### src/rtl/grf_wr_arbiter.sv
// Round-robin arbiter sharing the single GRF write port among N_REQ writeback
// sources; one grant per cycle, registered write controls one cycle later.
module grf_wr_arbiter #(
  parameter int N_REQ = 3,
  parameter int AW    = 5,
  parameter int DW    = 32
) (
  input  logic                clk,
  input  logic                reset,
  input  logic                hold,
  input  logic [N_REQ-1:0]    req_valid,
  input  logic [N_REQ*AW-1:0] req_addr,
  input  logic [N_REQ*DW-1:0] req_data,
  input  logic [N_REQ*DW-1:0] req_pc,
  output logic [N_REQ-1:0]    req_ready,
  output logic                grf_we,
  output logic [AW-1:0]       grf_a3,
  output logic [DW-1:0]       grf_wd,
  output logic [DW-1:0]       grf_pc,
  output logic                busy
);
  localparam int PW = $clog2(N_REQ);

  logic [N_REQ-1:0][AW-1:0] addr_a;
  logic [N_REQ-1:0][DW-1:0] data_a, pc_a;
  logic [PW-1:0]            last, gnt_idx, j;
  logic [PW:0]              s;
  logic [N_REQ-1:0]         gnt;
  logic                     found;

  assign addr_a = req_addr;
  assign data_a = req_data;
  assign pc_a   = req_pc;

  // Scan last+1 .. last+N_REQ (mod N_REQ); first valid wins.
  always_comb begin
    gnt     = '0;
    gnt_idx = last;
    found   = 1'b0;
    s       = '0;
    j       = '0;
    if (!hold && !reset) begin
      for (int k = 0; k < N_REQ; k++) begin
        s = {1'b0, last} + (PW+1)'(k + 1);
        if (s >= (PW+1)'(N_REQ)) s = s - (PW+1)'(N_REQ);
        j = s[PW-1:0];
        if (!found && req_valid[j]) begin
          found   = 1'b1;
          gnt[j]  = 1'b1;
          gnt_idx = j;
        end
      end
    end
  end

  assign req_ready = gnt;
  assign busy      = (|req_valid) | grf_we;

  // gnt is only ever set on a valid requester, so |gnt marks a transfer.
  always_ff @(posedge clk or posedge reset) begin
    if (reset) begin
      last   <= PW'(N_REQ - 1);
      grf_we <= 1'b0;
      grf_a3 <= '0;
      grf_wd <= '0;
      grf_pc <= '0;
    end else begin
      grf_we <= 1'b0;
      if (|gnt) begin
        last   <= gnt_idx;
        grf_we <= |addr_a[gnt_idx];
        grf_a3 <= addr_a[gnt_idx];
        grf_wd <= data_a[gnt_idx];
        grf_pc <= pc_a[gnt_idx];
      end
    end
  end
endmodule

### config.mk
export PLATFORM = ihp-sg13g2
export DESIGN_NAME = grf_wr_arbiter
export DESIGN_NICKNAME = d
export VERILOG_FILES = /design/src/rtl/grf_wr_arbiter.sv
export SDC_FILE = /design/constraint.sdc
export NUM_CORES = 1
export LEC_CHECK = 0
export BUFFER_PORTS_ARGS = -buffer_cell sg13g2_buf_2
export CELL_PAD_IN_SITES_DETAIL_PLACEMENT = 0
export CELL_PAD_IN_SITES_GLOBAL_PLACEMENT = 1
export CORE_MARGIN = 17
export CORE_UTILIZATION = 30
export CTS_BUF_LIST = sg13g2_buf_2 sg13g2_buf_4 sg13g2_buf_8
export CTS_CLUSTER_DIAMETER = 100
export CTS_CLUSTER_SIZE = 8
export DETAILED_ROUTE_END_ITERATION = 8
export PLACE_DENSITY_LB_ADDON = 0.08
export SYNTH_ARGS = -nofsm -noshare
export SYNTH_HDL_FRONTEND = slang
export SYNTH_SLANG_ARGS = --single-unit
### constraint.sdc
create_clock -name clk -period 5.89 [get_ports clk]
set_clock_uncertainty 0.05 [all_clocks]
set_input_delay 1.178 -clock clk [delete_from_list [all_inputs] [get_ports clk]]
set_output_delay 1.178 -clock clk [all_outputs]
set_load 0.05 [all_outputs]
### ihp-sg13g2_excerpts/config.mk
# Some lines of ihp-sg13g2/config.mk
# The design's config.mk overrides what is set with ?=.
export DONT_USE_CELLS += \
sg13g2_lgcp_1 \
sg13g2_sighold \
sg13g2_slgcp_1 \
sg13g2_dfrbp_2
export IO_PLACER_V ?= Metal2
export IO_PLACER_H ?= Metal3
export MIN_ROUTING_LAYER    ?= Metal2
export MAX_ROUTING_LAYER    ?= Metal5
### ihp-sg13g2_excerpts/tech.lef
# Some lines of ihp-sg13g2/lef/sg13g2_tech.lef
LAYER Metal2
  TYPE ROUTING ;
  DIRECTION VERTICAL ;
  PITCH 0.48 ;
  WIDTH 0.20 ;
END Metal2
LAYER Metal3
  TYPE ROUTING ;
  DIRECTION HORIZONTAL ;
  PITCH 0.42 ;
  WIDTH 0.20 ;
END Metal3
LAYER Metal4
  TYPE ROUTING ;
  DIRECTION VERTICAL ;
  PITCH 0.48 ;
  WIDTH 0.20 ;
END Metal4
LAYER Metal5
  TYPE ROUTING ;
  DIRECTION HORIZONTAL ;
  PITCH 0.42 ;
  WIDTH 0.20 ;
END Metal5
# Some lines of ihp-sg13g2/lef/sg13g2_stdcell.lef
SITE CoreSite
  CLASS CORE ;
  SIZE 0.48 BY 3.78 ;
END CoreSite
### ihp-sg13g2_excerpts/setRC.tcl
# Some lines of ihp-sg13g2/setRC.tcl
# kohm/um and pF/um, for estimates until the routed wires are extracted.
set_layer_rc -layer Metal2 -resistance 2.53519E-03 -capacitance 1.69121E-04
set_layer_rc -layer Metal3 -resistance 1.54329E-03 -capacitance 1.82832E-04
set_layer_rc -layer Metal4 -resistance 6.31424E-04 -capacitance 1.66454E-04
set_layer_rc -layer Metal5 -resistance 6.84051E-04 -capacitance 8.57431E-05
set_wire_rc -signal -resistance 2.07259E-03 -capacitance 1.73072E-04
set_wire_rc -clock -resistance 2.48603E-03 -capacitance 1.44812E-04
### ihp-sg13g2_excerpts/cells.lib
/* Parts of the Liberty data used for synthesis and timing (excerpt, values as in the source). It
   holds, for a selection of cell families, the type with the most instances after synthesis of the
   first run. It also covers part of the worst setup path after synthesis of the first run. Some of
   that path's arcs have their delay table, in full. Further tables are examples, with their first
   few index points only. Other cells, attributes and tables are omitted. */
/* ihp-sg13g2/lib/sg13g2_stdcell_typ_1p20V_25C.lib */
library (sg13g2_stdcell_typ_1p20V_25C) {
  delay_model : table_lookup;
  capacitive_load_unit (1,pf);
  leakage_power_unit : "1pW";
  time_unit : "1ns";
  voltage_unit : "1V";
  nom_temperature : 25;
  nom_voltage : 1.2;
  operating_conditions (sg13g2_stdcell_typ_1p20V_25C) {
    process : 1;
    temperature : 25;
    voltage : 1.2;
  }
  lu_table_template (TIMING_DELAY_7x7ds1) {
    variable_1 : input_net_transition;
    variable_2 : total_output_net_capacitance;
  }
  power_lut_template (passive_POWER_7x1ds1) {
    variable_1 : input_transition_time;
  }
  cell (sg13g2_a22oi_1) {
    area : 10.8486;
    cell_leakage_power : 138.865;
    pin (Y) {
      direction : "output";
      function : "!((A1*A2)+(B1*B2))";
      max_capacitance : 0.3;
    }
    pin (A1) {
      direction : "input";
      capacitance : 0.00310361;
      rise_capacitance : 0.00308057;
      fall_capacitance : 0.00312665;
    }
    pin (A2) {
      direction : "input";
      capacitance : 0.00309569;
      rise_capacitance : 0.00314706;
      fall_capacitance : 0.00304433;
    }
    pin (B1) {
      direction : "input";
      capacitance : 0.00303787;
      rise_capacitance : 0.00317505;
      fall_capacitance : 0.0029007;
    }
    pin (B2) {
      direction : "input";
      capacitance : 0.00301539;
      rise_capacitance : 0.00307879;
      fall_capacitance : 0.002952;
    }
  }
  cell (sg13g2_dfrbpq_1) {
    area : 48.9888;
    cell_leakage_power : 510.516;
    pin (Q) {
      direction : "output";
      function : "IQ";
      max_capacitance : 0.3;
    }
    pin (CLK) {
      direction : "input";
      capacitance : 0.00276968;
      rise_capacitance : 0.00296935;
      fall_capacitance : 0.00253673;
      internal_power () {
        rise_power (passive_POWER_7x1ds1) {
          index_1 ("0.0186, 0.0966");
          values ( \
            "0.0110468, 0.0106605" \
          );
        }
      }
    }
    pin (D) {
      direction : "input";
      capacitance : 0.00141962;
      rise_capacitance : 0.00140953;
      fall_capacitance : 0.00142972;
    }
    pin (RESET_B) {
      direction : "input";
      capacitance : 0.00508666;
      rise_capacitance : 0.00509659;
      fall_capacitance : 0.00507838;
    }
    ff (IQ,IQN) {
      clear : "RESET_B'";
      clocked_on : "CLK";
      next_state : "D";
    }
  }
  cell (sg13g2_inv_1) {
    area : 5.4432;
    cell_leakage_power : 63.0032;
    pin (Y) {
      direction : "output";
      function : "!(A)";
      max_capacitance : 0.3;
    }
    pin (A) {
      direction : "input";
      capacitance : 0.00286745;
      rise_capacitance : 0.0029192;
      fall_capacitance : 0.00281571;
    }
  }
  cell (sg13g2_mux2_1) {
    area : 18.144;
    cell_leakage_power : 246.339;
    pin (X) {
      direction : "output";
      function : "(!S*A0)+(S*A1)";
      max_capacitance : 0.3;
    }
    pin (A0) {
      direction : "input";
      capacitance : 0.00278055;
      rise_capacitance : 0.00282301;
      fall_capacitance : 0.00273808;
    }
    pin (A1) {
      direction : "input";
      capacitance : 0.00288461;
      rise_capacitance : 0.0029269;
      fall_capacitance : 0.00284232;
    }
    pin (S) {
      direction : "input";
      capacitance : 0.00505031;
      rise_capacitance : 0.00509659;
      fall_capacitance : 0.00500403;
    }
  }
  cell (sg13g2_nor4_1) {
    area : 10.8864;
    pin (Y) {
      direction : "output";
      function : "!(A+B+C+D)";
      max_capacitance : 0.3;
      timing () {
        related_pin : "B";
        timing_sense : negative_unate;
        timing_type : combinational;
        cell_rise (TIMING_DELAY_7x7ds1) {
          index_1 ("0.0186, 0.0966, 0.174, 0.3294, 0.6408, 1.263, 2.5074");
          index_2 ("0.001, 0.0234, 0.039, 0.0648, 0.108, 0.18, 0.3");
          values ( \
            "0.110973, 0.377816, 0.561058, 0.863887, 1.37066, 2.21586, 3.62286", \
            "0.136035, 0.404107, 0.587948, 0.891238, 1.39861, 2.24406, 3.65119", \
            "0.152795, 0.425111, 0.609337, 0.912966, 1.42021, 2.26533, 3.6744", \
            "0.176436, 0.465207, 0.650311, 0.954239, 1.46609, 2.30749, 3.71512", \
            "0.20601, 0.536736, 0.730395, 1.03846, 1.54689, 2.39279, 3.80151", \
            "0.242056, 0.649116, 0.865109, 1.19216, 1.71385, 2.56176, 3.97013", \
            "0.303205, 0.820733, 1.07775, 1.44935, 2.01475, 2.89457, 4.31428" \
          );
        }
      }
    }
    pin (A) {
      direction : "input";
      capacitance : 0.00298675;
      rise_capacitance : 0.0029524;
      fall_capacitance : 0.00302109;
    }
    pin (B) {
      direction : "input";
      capacitance : 0.003003;
      rise_capacitance : 0.00299387;
      fall_capacitance : 0.00301212;
    }
    pin (C) {
      direction : "input";
      capacitance : 0.00297233;
      rise_capacitance : 0.00298617;
      fall_capacitance : 0.00295848;
    }
    pin (D) {
      direction : "input";
      capacitance : 0.00283259;
      rise_capacitance : 0.00292446;
      fall_capacitance : 0.00274073;
    }
  }
  cell (sg13g2_o21ai_1) {
    area : 9.072;
    cell_leakage_power : 126.64;
    pin (Y) {
      direction : "output";
      function : "!((A1+A2)*B1)";
      max_capacitance : 0.3;
    }
    pin (A1) {
      direction : "input";
      capacitance : 0.00337155;
      rise_capacitance : 0.00346418;
      fall_capacitance : 0.00327892;
    }
    pin (A2) {
      direction : "input";
      capacitance : 0.0033406;
      rise_capacitance : 0.00352754;
      fall_capacitance : 0.00315366;
    }
    pin (B1) {
      direction : "input";
      capacitance : 0.00320963;
      rise_capacitance : 0.00329962;
      fall_capacitance : 0.00311964;
    }
  }
  cell (sg13g2_or2_1) {
    area : 9.072;
    pin (X) {
      direction : "output";
      function : "(A+B)";
      max_capacitance : 0.3;
      timing () {
        related_pin : "A";
        timing_sense : positive_unate;
        timing_type : combinational;
        cell_fall (TIMING_DELAY_7x7ds1) {
          index_1 ("0.0186, 0.0966, 0.174, 0.3294, 0.6408, 1.263, 2.5074");
          index_2 ("0.001, 0.0234, 0.039, 0.0648, 0.108, 0.18, 0.3");
          values ( \
            "0.0927283, 0.157376, 0.193404, 0.251186, 0.347438, 0.507274, 0.773598", \
            "0.122088, 0.187558, 0.223618, 0.281505, 0.377676, 0.537585, 0.803749", \
            "0.142595, 0.209748, 0.246085, 0.304107, 0.400403, 0.56034, 0.826462", \
            "0.172335, 0.242905, 0.279786, 0.338107, 0.434607, 0.594686, 0.861024", \
            "0.213307, 0.291009, 0.328787, 0.387454, 0.484162, 0.64445, 0.910705", \
            "0.26711, 0.357022, 0.396859, 0.456482, 0.553222, 0.713341, 0.979829", \
            "0.336375, 0.446058, 0.490839, 0.553883, 0.653295, 0.813734, 1.08136" \
          );
        }
      }
    }
    pin (A) {
      direction : "input";
      capacitance : 0.00246875;
      rise_capacitance : 0.0024593;
      fall_capacitance : 0.00247819;
    }
    pin (B) {
      direction : "input";
      capacitance : 0.00229712;
      rise_capacitance : 0.00234896;
      fall_capacitance : 0.00224527;
    }
  }
}
# The excerpt's cells in the synthesized netlist of the first run
[synth_cell_usage]
columns = ["cell_type", "n", "total_area_um2"]
rows = [
  ["inv_1", 144, 783.8],
  ["o21ai_1", 74, 671.3],
  ["dfrbpq_1", 72, 3527.2],
  ["mux2_1", 70, 1270.1],
  ["a22oi_1", 70, 759.4],
  ["nor4_1", 4, 43.5],
  ["or2_1", 1, 9.1],
  ["other types (21)", 64, 883.6],
  ["total", 499, 7948.1],
]

# Worst setup path after synthesis of the first run, arc by arc
# OpenSTA, ideal clock, no wires.
[synth_launch]
kind = "in2out"
input_arrival_ns = 1.1780
[synth_path_arcs]
columns = ["cell_type", "pins", "edge_in_out", "input_slew_ns", "output_load_pF", "cell_delay_ns"]
rows = [
  ["or2_1", "A -> X", "fall -> fall", 0.0000, 0.0026, 0.0903],
  ["buf_2", "A -> X", "fall -> fall", 0.0265, 0.0119, 0.0794],
  ["nor4_1", "B -> Y", "fall -> rise", 0.0317, 0.0500, 0.6947],
]
[synth_capture]
t_arrival_ns = 2.0424
required_time_ns = 4.6620
setup_slack_ns = 2.6196

==> results of run 1 <==
-- final timing paths --
path	from	end	slack [ps]	depth (start not counted)
setup / recovery	req_valid[1]	req_ready[2]	2430	5
hold / removal	grf_wd[10]	grf_wd[10]	280	2
setup reg to reg	last[1]	grf_wd[20]	3590	10
hold reg to reg	grf_wd[10]	grf_wd[10]	280	2
max in group asynchronous	reset	grf_pc[10]	3700	5
min in group asynchronous	reset	grf_we	1280	2
-- critical path, cell delays in order --
cell,delay (ps)
buf_2,90
inv_2,70
nand2_1,70
a221oi_1,520
buf_2,300
-- area by class of cell --
type,instances,area share (%)
inverters,146,7.50
repair buffers,338,27.6
multi-input cells,247,28.1
clock inverters,8,0.404
clock buffers,17,3.72
flip-flops and latches,72,32.7
-- Yosys cell counts, types with 2 or more instances --
library cell	count
a21oi_1	3
a22oi_1	70
nand2b_1	2
buf_8	2
a221oi_1	3
nand2_1	9
dfrbpq_1	72
inv_1	144
buf_4	2
o21ai_1	74
buf_2	12
buf_16	7
nor4_1	4
mux2_1	70
buf_1	11
and2_1	2
-- where the power goes --
part | switching, mW | internal (mW)
logic | 0.565 | 0.336
clock network | 0.135 | 0.214
registers | 0.0635 | 0.916
total | 0.764 | 1.47
-- logic make-up (layout without fill, tap and decap cells) --
kind of cell / count (synthesis) / after routing / synth area share, %
DFF: 72 / 72 / 44.4
buffers and inverters: 180 / 509 / 17.5
AOI/OAI and AO/OA: 151 / 151 / 19.1
and+or+nand+nor: 26 / 26 / 3.06
muxes: 70 / 70 / 16.0
-- metal layers --
layer   global-route usage (%)  vias to the layer above
Metal1                       -                     2363
Metal3                    13.4                       37
Metal2                    19.8                     1875
Metal5                       0                        -
Metal4                       0                        0
-- through the flow --
step / hold WS (ps) / instances / worst slack, ps / utilization (%)
after floorplan: 386 / 499 / 2620 / -
after global placement: 272 / 803 / 2430 / 40.1
after detailed placement: 274 / 803 / 2390 / 40.1
after CTS: 282 / 828 / 2390 / 41.9
after global routing: 294 / 828 / 2280 / 41.9
final: 281 / 828 / 2430 / 41.9
-- state kept, by name (all words and copies together), names as in the netlist --
| name | flops |
|---|---|
| grf_pc | 32 |
| grf_wd | 32 |
| grf_a3 | 5 |
| last | 2 |
| grf_we | 1 |
==> flow_summary.toml, run 1 <==
[clocking]
holdBufCountCts = 0
clk_pin_slew_ps = 30
cts_max_path_buffers = 2
clk_latency_ps = 230
root_buffer = "buf_8"
cts_setup_buffers = 0
htree_levels = 4
numCtsBuffers = 17
tritoncts = "built"
cts_sinks = 72
ctsResizeCount = 0

[place]
dp_hpwl_microns = 20500
postPlaceCellArea_sq_mm = 0.0103
io_buffers = 286
place_congestion = 0.601

[finish]
regArea_sq_mm = 0.00353
areaGrowthSynthToFinish_pct = 35.6
layout_common_cells = "buf_2, inv_1, o21ai_1, dfrbpq_1"
multi_input_area_sq_mm = 0.00303
num-fill-cells = 1675
diodes = 0
fin_area_sq_mm = 0.0108
nNetsFinal = 1035
final_common_cell = "buf_2"
drive_gt1_share_pct = 37.3

[route]
vias_per_cell = 5.16
drc = 0
wl_metal3_microns = 10700
wl_metal4_microns = 216
wl_per_cell_microns = 28.7
drtIter0Drc = 193
ant_nets = 0
vias = 4275
top_layer_used = "Metal4"
drt-pass1-iter-count = 4
detail_route.wirelength_microns = 23800
drt-metal2-wl_microns = 12900

[synthesis]
ys_types = 28
synthTopCellsByArea = "dfrbpq_1, mux2_1, inv_1, a22oi_1, o21ai_1"
synth_top_area_share_pct = 44.4
netlist_instances = 499
synth-seq-cells = 72
synthFlopType = "dfrbpq_1"
ys_warn_count = 1
synth_top_area_cell = "dfrbpq_1"
ys_seq_area_share_pct = 44.4
syn-mean-instance-area_sq_um = 15.9
synth_area_sq_mm = 0.00795
synthesis.nets = 712

[timing]
period_needed_ps = 3460
drv_slew = 0
tns_ps = 0
grt_setup_unrepaired = "false"
worstMarginPinSlew_ps = 634
setup_viol = 0
drv_fanout = 1
max_freq_mhz = 289
hold_violations = 0
maxSlewHeadroom_pct = 74.7
post-route-period-util_pct = 58.8

[global_route]
grt_pass1_wl_microns = 34900
grt.overflow.total = 0
grt_max_degree = 17
grt_usage_pct = 8.14
antenna_found_initial = 0
grt_pass1_vias = 4767

[floorplan]
io_pins = 287
die-width_microns = 197
n_tap_cell = 0
placementRows = 42
start_util_pct = 30.9
core_area_sq_mm = 0.0258
die_h_microns = 197
dieArea_sq_mm = 0.0387

[critical_path]
worstPathRequired_ps = 4660
setup.worst_path.start_class = "input pin"
cp_max_fo = 8
crit_type = "input pin to output pin"
end_kind = "output pin"
critical_path_arrival_ps = 2240

[power_and_ir_drop]
leakage_nw = 991
power_mw = 2.23
worst_ir_drop_vdd_v = 0.00199
p_per_area_mw_per_mm2 = 207

[run]
cap_violations = 0

[run_status]
outcome = "complete, but fails checks"
violations = "fanout limit"

[hold_path]
hp-class = "flop to flop"
Note: power is estimated with default switching activity, not from simulation.
==> run 2, diff against run 1 <==
--- a/config.mk
+++ b/config.mk
@@ -5,6 +5,7 @@
 export SDC_FILE = /design/constraint.sdc
 export NUM_CORES = 1
 export LEC_CHECK = 0
+export ABC_AREA = 1
 export BUFFER_PORTS_ARGS = -buffer_cell sg13g2_buf_2
 export CELL_PAD_IN_SITES_DETAIL_PLACEMENT = 0
 export CELL_PAD_IN_SITES_GLOBAL_PLACEMENT = 1
==> constraint.sdc (replaced) <==
create_clock -name clk -period 3.3 [get_ports clk]
set_clock_uncertainty 0.05 [all_clocks]
set_input_delay 0.66 -clock clk [delete_from_list [all_inputs] [get_ports clk]]
set_output_delay 0.66 -clock clk [all_outputs]
set_load 0.05 [all_outputs]
==> run 2 against run 1 <==
Net effect: combinational power rose to 3.1 times the previous value; sequential power rose by 96%; critical path depth rose by 6; worst setup slack got worse by 1600 ps; the flow still finishes with violations (fanout limit); die area rose by 7.6%; via count rose by 24%; non-clock buffer count rose by 34.
==> flow_summary.toml, run 2 <==
[synthesis]
syn-mean-instance-area_sq_um = 13.6
ys_warn_count = 1
synth_area_sq_mm = 0.00868
synthTopCellsByArea = "dfrbpq_1, o21ai_1, a21oi_1, inv_1, nand2_1"
synthesis.nets = 850
synthFlopType = "dfrbpq_1"
netlist_instances = 637
synth_top_area_cell = "dfrbpq_1"
synth-seq-cells = 72
netlist_top_cells_count = "o21ai_1, a21oi_1, inv_1"
ys_seq_area_share_pct = 40.6
ys_types = 27
synth_top_area_share_pct = 40.6
yosysMostFrequentCell = "o21ai_1"

[critical_path]
slowest_stage = "o21ai_1"
crit_chain = "buf_2 > inv_1 > nor2_1 > nor2_1 > nand2_2 > inv_1 > nand2_2 > nor2_2 > nand2_1 > o21ai_1 > buf_2"
critical_path_arrival_ps = 1730
end_kind = "output pin"
crit_type = "input pin to output pin"
worstPathRequired_ps = 2590
setup.worst_path.start_class = "input pin"
slowest_delay_ps = 230
cp_max_fo = 3

[clocking]
htree_levels = 4
ctsResizeCount = 0
numCtsBuffers = 17
clk_pin_slew_ps = 30
holdBufCountCts = 0
root_buffer = "buf_8"
cts_setup_buffers = 0
cts_max_path_buffers = 2
tritoncts = "built"
cts_sinks = 72
clk_latency_ps = 230

[timing]
drv_slew = 0
worstMarginPinSlew_ps = 389
finalWorstSetupSlack_ps = 863
maxSlewHeadroom_pct = 84.5
setup_viol = 0
post-route-period-util_pct = 73.9
hold_violations = 0
drv_fanout = 1
grt_setup_unrepaired = "false"
tns_ps = 0
hold_ws_ps = 238
max_freq_mhz = 410
period_needed_ps = 2440

[place]
placed_cells = 957
place_congestion = 0.632
place_ws_ps = 685
postPlaceCellArea_sq_mm = 0.0112
dp_hpwl_microns = 24200
io_buffers = 286

[power_and_ir_drop]
switching_share_pct = 43.0
combinationalPowerShare_pct = 52.0
p_int_mw = 3.03
p_per_area_mw_per_mm2 = 458
power_frac_seq_pct = 36.1
worst_ir_drop_vdd_v = 0.0121
power_mw = 5.32
leakage_nw = 1070
switchingPower_mw = 2.29
clockPowerShare_pct = 11.9

[finish]
top_regs = "grf_pc x32, grf_wd x32, grf_a3 x5"
utilization_pct = 41.3
fin_area_sq_mm = 0.0116
nNetsFinal = 1189
diodes = 0
layout_common_cells = "buf_2, inv_1, o21ai_1, a21oi_1, buf_1"
final_common_cell = "buf_2"
num-fill-cells = 1952
fin_cells = 982
areaGrowthSynthToFinish_pct = 33.9
drive_gt1_share_pct = 33.4

[run_status]
violations = "fanout limit"
outcome = "complete, but fails checks"

[route]
vias = 5316
ant_nets = 0
drtIter0Drc = 258
vias_per_cell = 5.41
drc = 0
detail_route.wirelength_microns = 28000
drt-pass1-iter-count = 4
wl_per_cell_microns = 28.5

[global_route]
antenna_found_initial = 0
grt.overflow.total = 0
grt_pass1_wl_microns = 41000
grt_pass1_vias = 5714
grt_max_degree = 17
grt_usage_pct = 8.93

[floorplan]
placementRows = 44
die_h_microns = 204
dieArea_sq_mm = 0.0417
core_area_sq_mm = 0.0282
io_pins = 287
die-width_microns = 204
n_tap_cell = 0
start_util_pct = 30.8

[run]
cap_violations = 0

[hold_path]
hp-class = "flop to flop"
==> run 2: cell count changes in the layout (fill, tap and decap cells not counted), sizes merged, moves of 34 or more <==
cell,previous run,this run
a22oi,70,0
inv,154,101
mux2,70,2
buf,355,389
a21oi,3,93
nand2,9,78
nand3,1,47
==> run 2: final cells by class <==
| class | instances | area [sq um] | area share (%) |
|---|---|---|---|
| Inverter | 93 | 515 | 4.43 |
| Multi-Input combinational cell | 420 | 3910 | 33.6 |
| Sequential cell | 72 | 3530 | 30.3 |
| Timing Repair Buffer | 372 | 3230 | 27.8 |
| Clock buffer | 17 | 401 | 3.45 |
| Clock inverter | 8 | 43.5 | 0.375 |
==> run 2: kinds of logic (layout without fill, tap and decap cells) <==
logic type	after synthesis	count (layout)	synth area share [%]
buffers and inverters	145	490	14.4
AOI/OAI and AO/OA	201	201	21.6
muxes	2	2	0.418
xor gates and xnor gates	2	2	0.334
and+or+nand+nor	215	215	22.7
DFF	72	72	40.6
==> run 2: power by group through the flow <==
| stage | registers (mW) | logic [mW] | clock network (mW) |
|---|---|---|---|
| 2_1_floorplan | 2.55 | 1.50 | 0 |
| 3_3_place_gp | 1.93 | 2.78 | 0 |
| 3_5_place_dp | 1.93 | 2.81 | 0 |
| 4_1_cts | 1.93 | 2.81 | 0.651 |
| 5_1_grt | 1.96 | 3.07 | 0.684 |
| 6_report | 1.92 | 2.77 | 0.632 |
==> run 2: critical path, delay by kind of cell <==
kind | cells | cell delay (ps)
AND/OR/NAND/NOR | 6 | 430
buffers and inverters | 4 | 400
AO/OA/AOI/OAI | 1 | 230
==> run 2: path summary, 6_finish.rpt <==
check	endpoint	cells past startpoint	slack, ps	from
min reg2reg	grf_pc[12]	2	240	grf_pc[12]
min	grf_pc[12]	2	240	grf_pc[12]
max reg2reg	grf_wd[24]	16	1010	last[0]
min in group asynchronous	grf_a3[2]	2	790	reset
max in group asynchronous	grf_pc[19]	4	1830	reset
max	req_ready[2]	11	860	req_valid[0]
==> run 2: routing by layer <==
layer   wire length, microns  up-vias  track usage [%]
Metal4                   507        0            0.128
Metal5                     0        -                0
Metal3                 13800       83             15.9
Metal1                     -     2863                -
Metal2                 13600     2370             20.1
==> run 3, diff against run 2 <==
==> constraint.sdc (replaced) <==
create_clock -name clk -period 2 [get_ports clk]
set_clock_uncertainty 0.05 [all_clocks]
set_input_delay 0.4 -clock clk [delete_from_list [all_inputs] [get_ports clk]]
set_output_delay 0.4 -clock clk [all_outputs]
set_load 0.05 [all_outputs]
==> run 3 against run 2 <==
Net effect: the flow still finishes with violations (fanout limit); critical path depth shrank 2; worst hold slack got worse by 2.0 ps; combinational power up 76%; cell count increased by 3.0%; die area unchanged; clock power up 66%; worst setup slack got worse by 730 ps; final area increased by 3.6%; largest power group unchanged; highest routed layer unchanged.
==> flow_summary.toml, run 3 (same netlist as run 2, synthesis figures left out) <==
[run_status]
outcome = "complete, but fails checks"
violations = "fanout limit"

[global_route]
grt_pass1_vias = 5745
metal4_usage_pct = 0
grt_max_degree = 17
grt.overflow.total = 0
use_metal2_pct = 20.8
grt_usage_pct = 8.91
antenna_found_initial = 0
grt_busiest_layer = "Metal2"
metal3_usage_pct = 15.4
grt_pass1_wl_microns = 41200

[power_and_ir_drop]
p_per_area_mw_per_mm2 = 757
leakage_nw = 1060
worst_ir_drop_vdd_v = 0.00842

[critical_path]
slowest_stage = "dfrbpq_2"
crit_type = "flop to output pin"
crit_top_cell = "o21ai_1"
r2r_end = "grf_pc[29]"
crit_chain = "xnor2_1 > nor2b_2 > nor2_2 > nand2_2 > o21ai_1 > nand2_1 > o21ai_1 > buf_4 > buf_8"
ff2ff_path_depth = 13
worstPathRequired_ps = 1550
cp_max_fo = 7
cp_num_buf_inv = 2
slowest_delay_ps = 230
setup.worst_path.start_class = "flop"
critical_path_arrival_ps = 1410
critPathTopFamily = "simple AND/OR/NAND/NOR gates"
end_kind = "output pin"
r2r-start = "last[0]"
reg2reg_slack_ps = 250

[finish]
final_common_cell = "buf_2"
nNetsFinal = 1218
areaGrowthSynthToFinish_pct = 38.7
layout_common_cells = "buf_2, inv_1, o21ai_1, a21oi_1, buf_1"
drive_gt1_share_pct = 35.6
top_regs = "grf_pc x32, grf_wd x32, grf_a3 x5"
fin_area_sq_mm = 0.0120
diodes = 0

[place]
place_ws_ps = 66.2
place_congestion = 0.616
dp_hpwl_microns = 24000
postPlaceCellArea_sq_mm = 0.0115
io_buffers = 286

[timing]
finalWorstSetupSlack_ps = 136
max_freq_mhz = 537
worstMarginPinSlew_ps = 222
maxSlewHeadroom_pct = 91.1
tns_ps = 0
setup_viol = 0
drv_fanout = 1
period_needed_ps = 1860
hold_violations = 0
post-route-period-util_pct = 93.2
hold_ws_ps = 237
drv_slew = 0

[route]
drc = 0
drt-pass1-iter-count = 4
drtIter0Drc = 210
vias_per_cell = 5.31
ant_nets = 0
wl_per_cell_microns = 27.6
vias = 5373
detail_route.wirelength_microns = 27900

[clocking]
htree_levels = 4
holdBufCountCts = 0
root_buffer = "buf_8"
clk_latency_ps = 230
clk_pin_slew_ps = 30
numCtsBuffers = 17
cts_max_path_buffers = 2
tritoncts = "built"
cts_sinks = 72

[floorplan]
die_h_microns = 204
start_util_pct = 30.8
core_area_sq_mm = 0.0282
placementRows = 44
io_pins = 287
die-width_microns = 204
dieArea_sq_mm = 0.0417
n_tap_cell = 0

[hold_path]
hp-class = "flop to flop"
min_path_cells = 2
holdCritStartpoint = "grf_pc[21]"
hold-path-endpoint = "grf_pc[21]"

[run]
cap_violations = 0
## run 3: worst register-to-register path: stages (launching register included)
cell and delay (ps):
dfrbpq_2 230, xnor2_1 140, nor2b_2 70, nor2_2 100, nand3_1 100, nand2_1 60, nand2_2 60, nand2_1 120
buf_1 190, buf_1 210, o21ai_1 100, a21oi_1 100, nor3_1 50, a21oi_1 60
## run 3: per-stage QoR
stage          std cells  total power [mW]  util (%)
2_1_floorplan        637              6.68         -
3_3_place_gp         976              8.02      40.8
3_5_place_dp         976              8.09      40.8
4_1_cts             1002              9.17      42.5
5_1_grt             1011              9.77      42.7
6_report            1011              9.11      42.7
## run 3: final cells by class
class	count	area [sq um]
Fill cell	1879	16100
Clock buffer	17	401
Clock inverter	8	43.5
Multi-Input combinational cell	420	3910
Timing Repair Buffer	401	3640
Sequential cell	72	3530
Inverter	93	515
## run 3: worst max path at each step
stage,depth (start not counted),end,start
4_1_cts,8,req_ready[2],last[1]
6_report,9,req_ready[2],last[0]
3_3_place_gp,12,req_ready[2],req_valid[1]
5_1_grt,9,req_ready[2],last[0]
2_1_floorplan,17,grf_wd[11],req_valid[1]
3_5_place_dp,16,grf_pc[12],req_valid[1]
## run 3: layer usage
layer,vias to the layer above,share of wire (%),routed length (microns)
Metal1,2910,-,-
Metal2,2397,51,14200
Metal3,66,48,13400
Metal4,0,0.94,263
Metal5,-,0,0
## run 3: what timing repair did
item                                    4_1_cts  5_1_grt
pin swaps                                     1        6
endpoints found under the setup margin        1        3
resized for setup                             3        2
setup buffers                                 1        9
hold endpoints to repair                      0        0
gates cloned                                  0        0
## run 3: report_power, final
part / internal (mW) / switching (mW) / total (mW)
Combinational: 1.68 / 3.19 / 4.87
Clock: 0.630 / 0.421 / 1.05
Sequential: 2.95 / 0.246 / 3.19
Total: 5.26 / 3.85 / 9.11
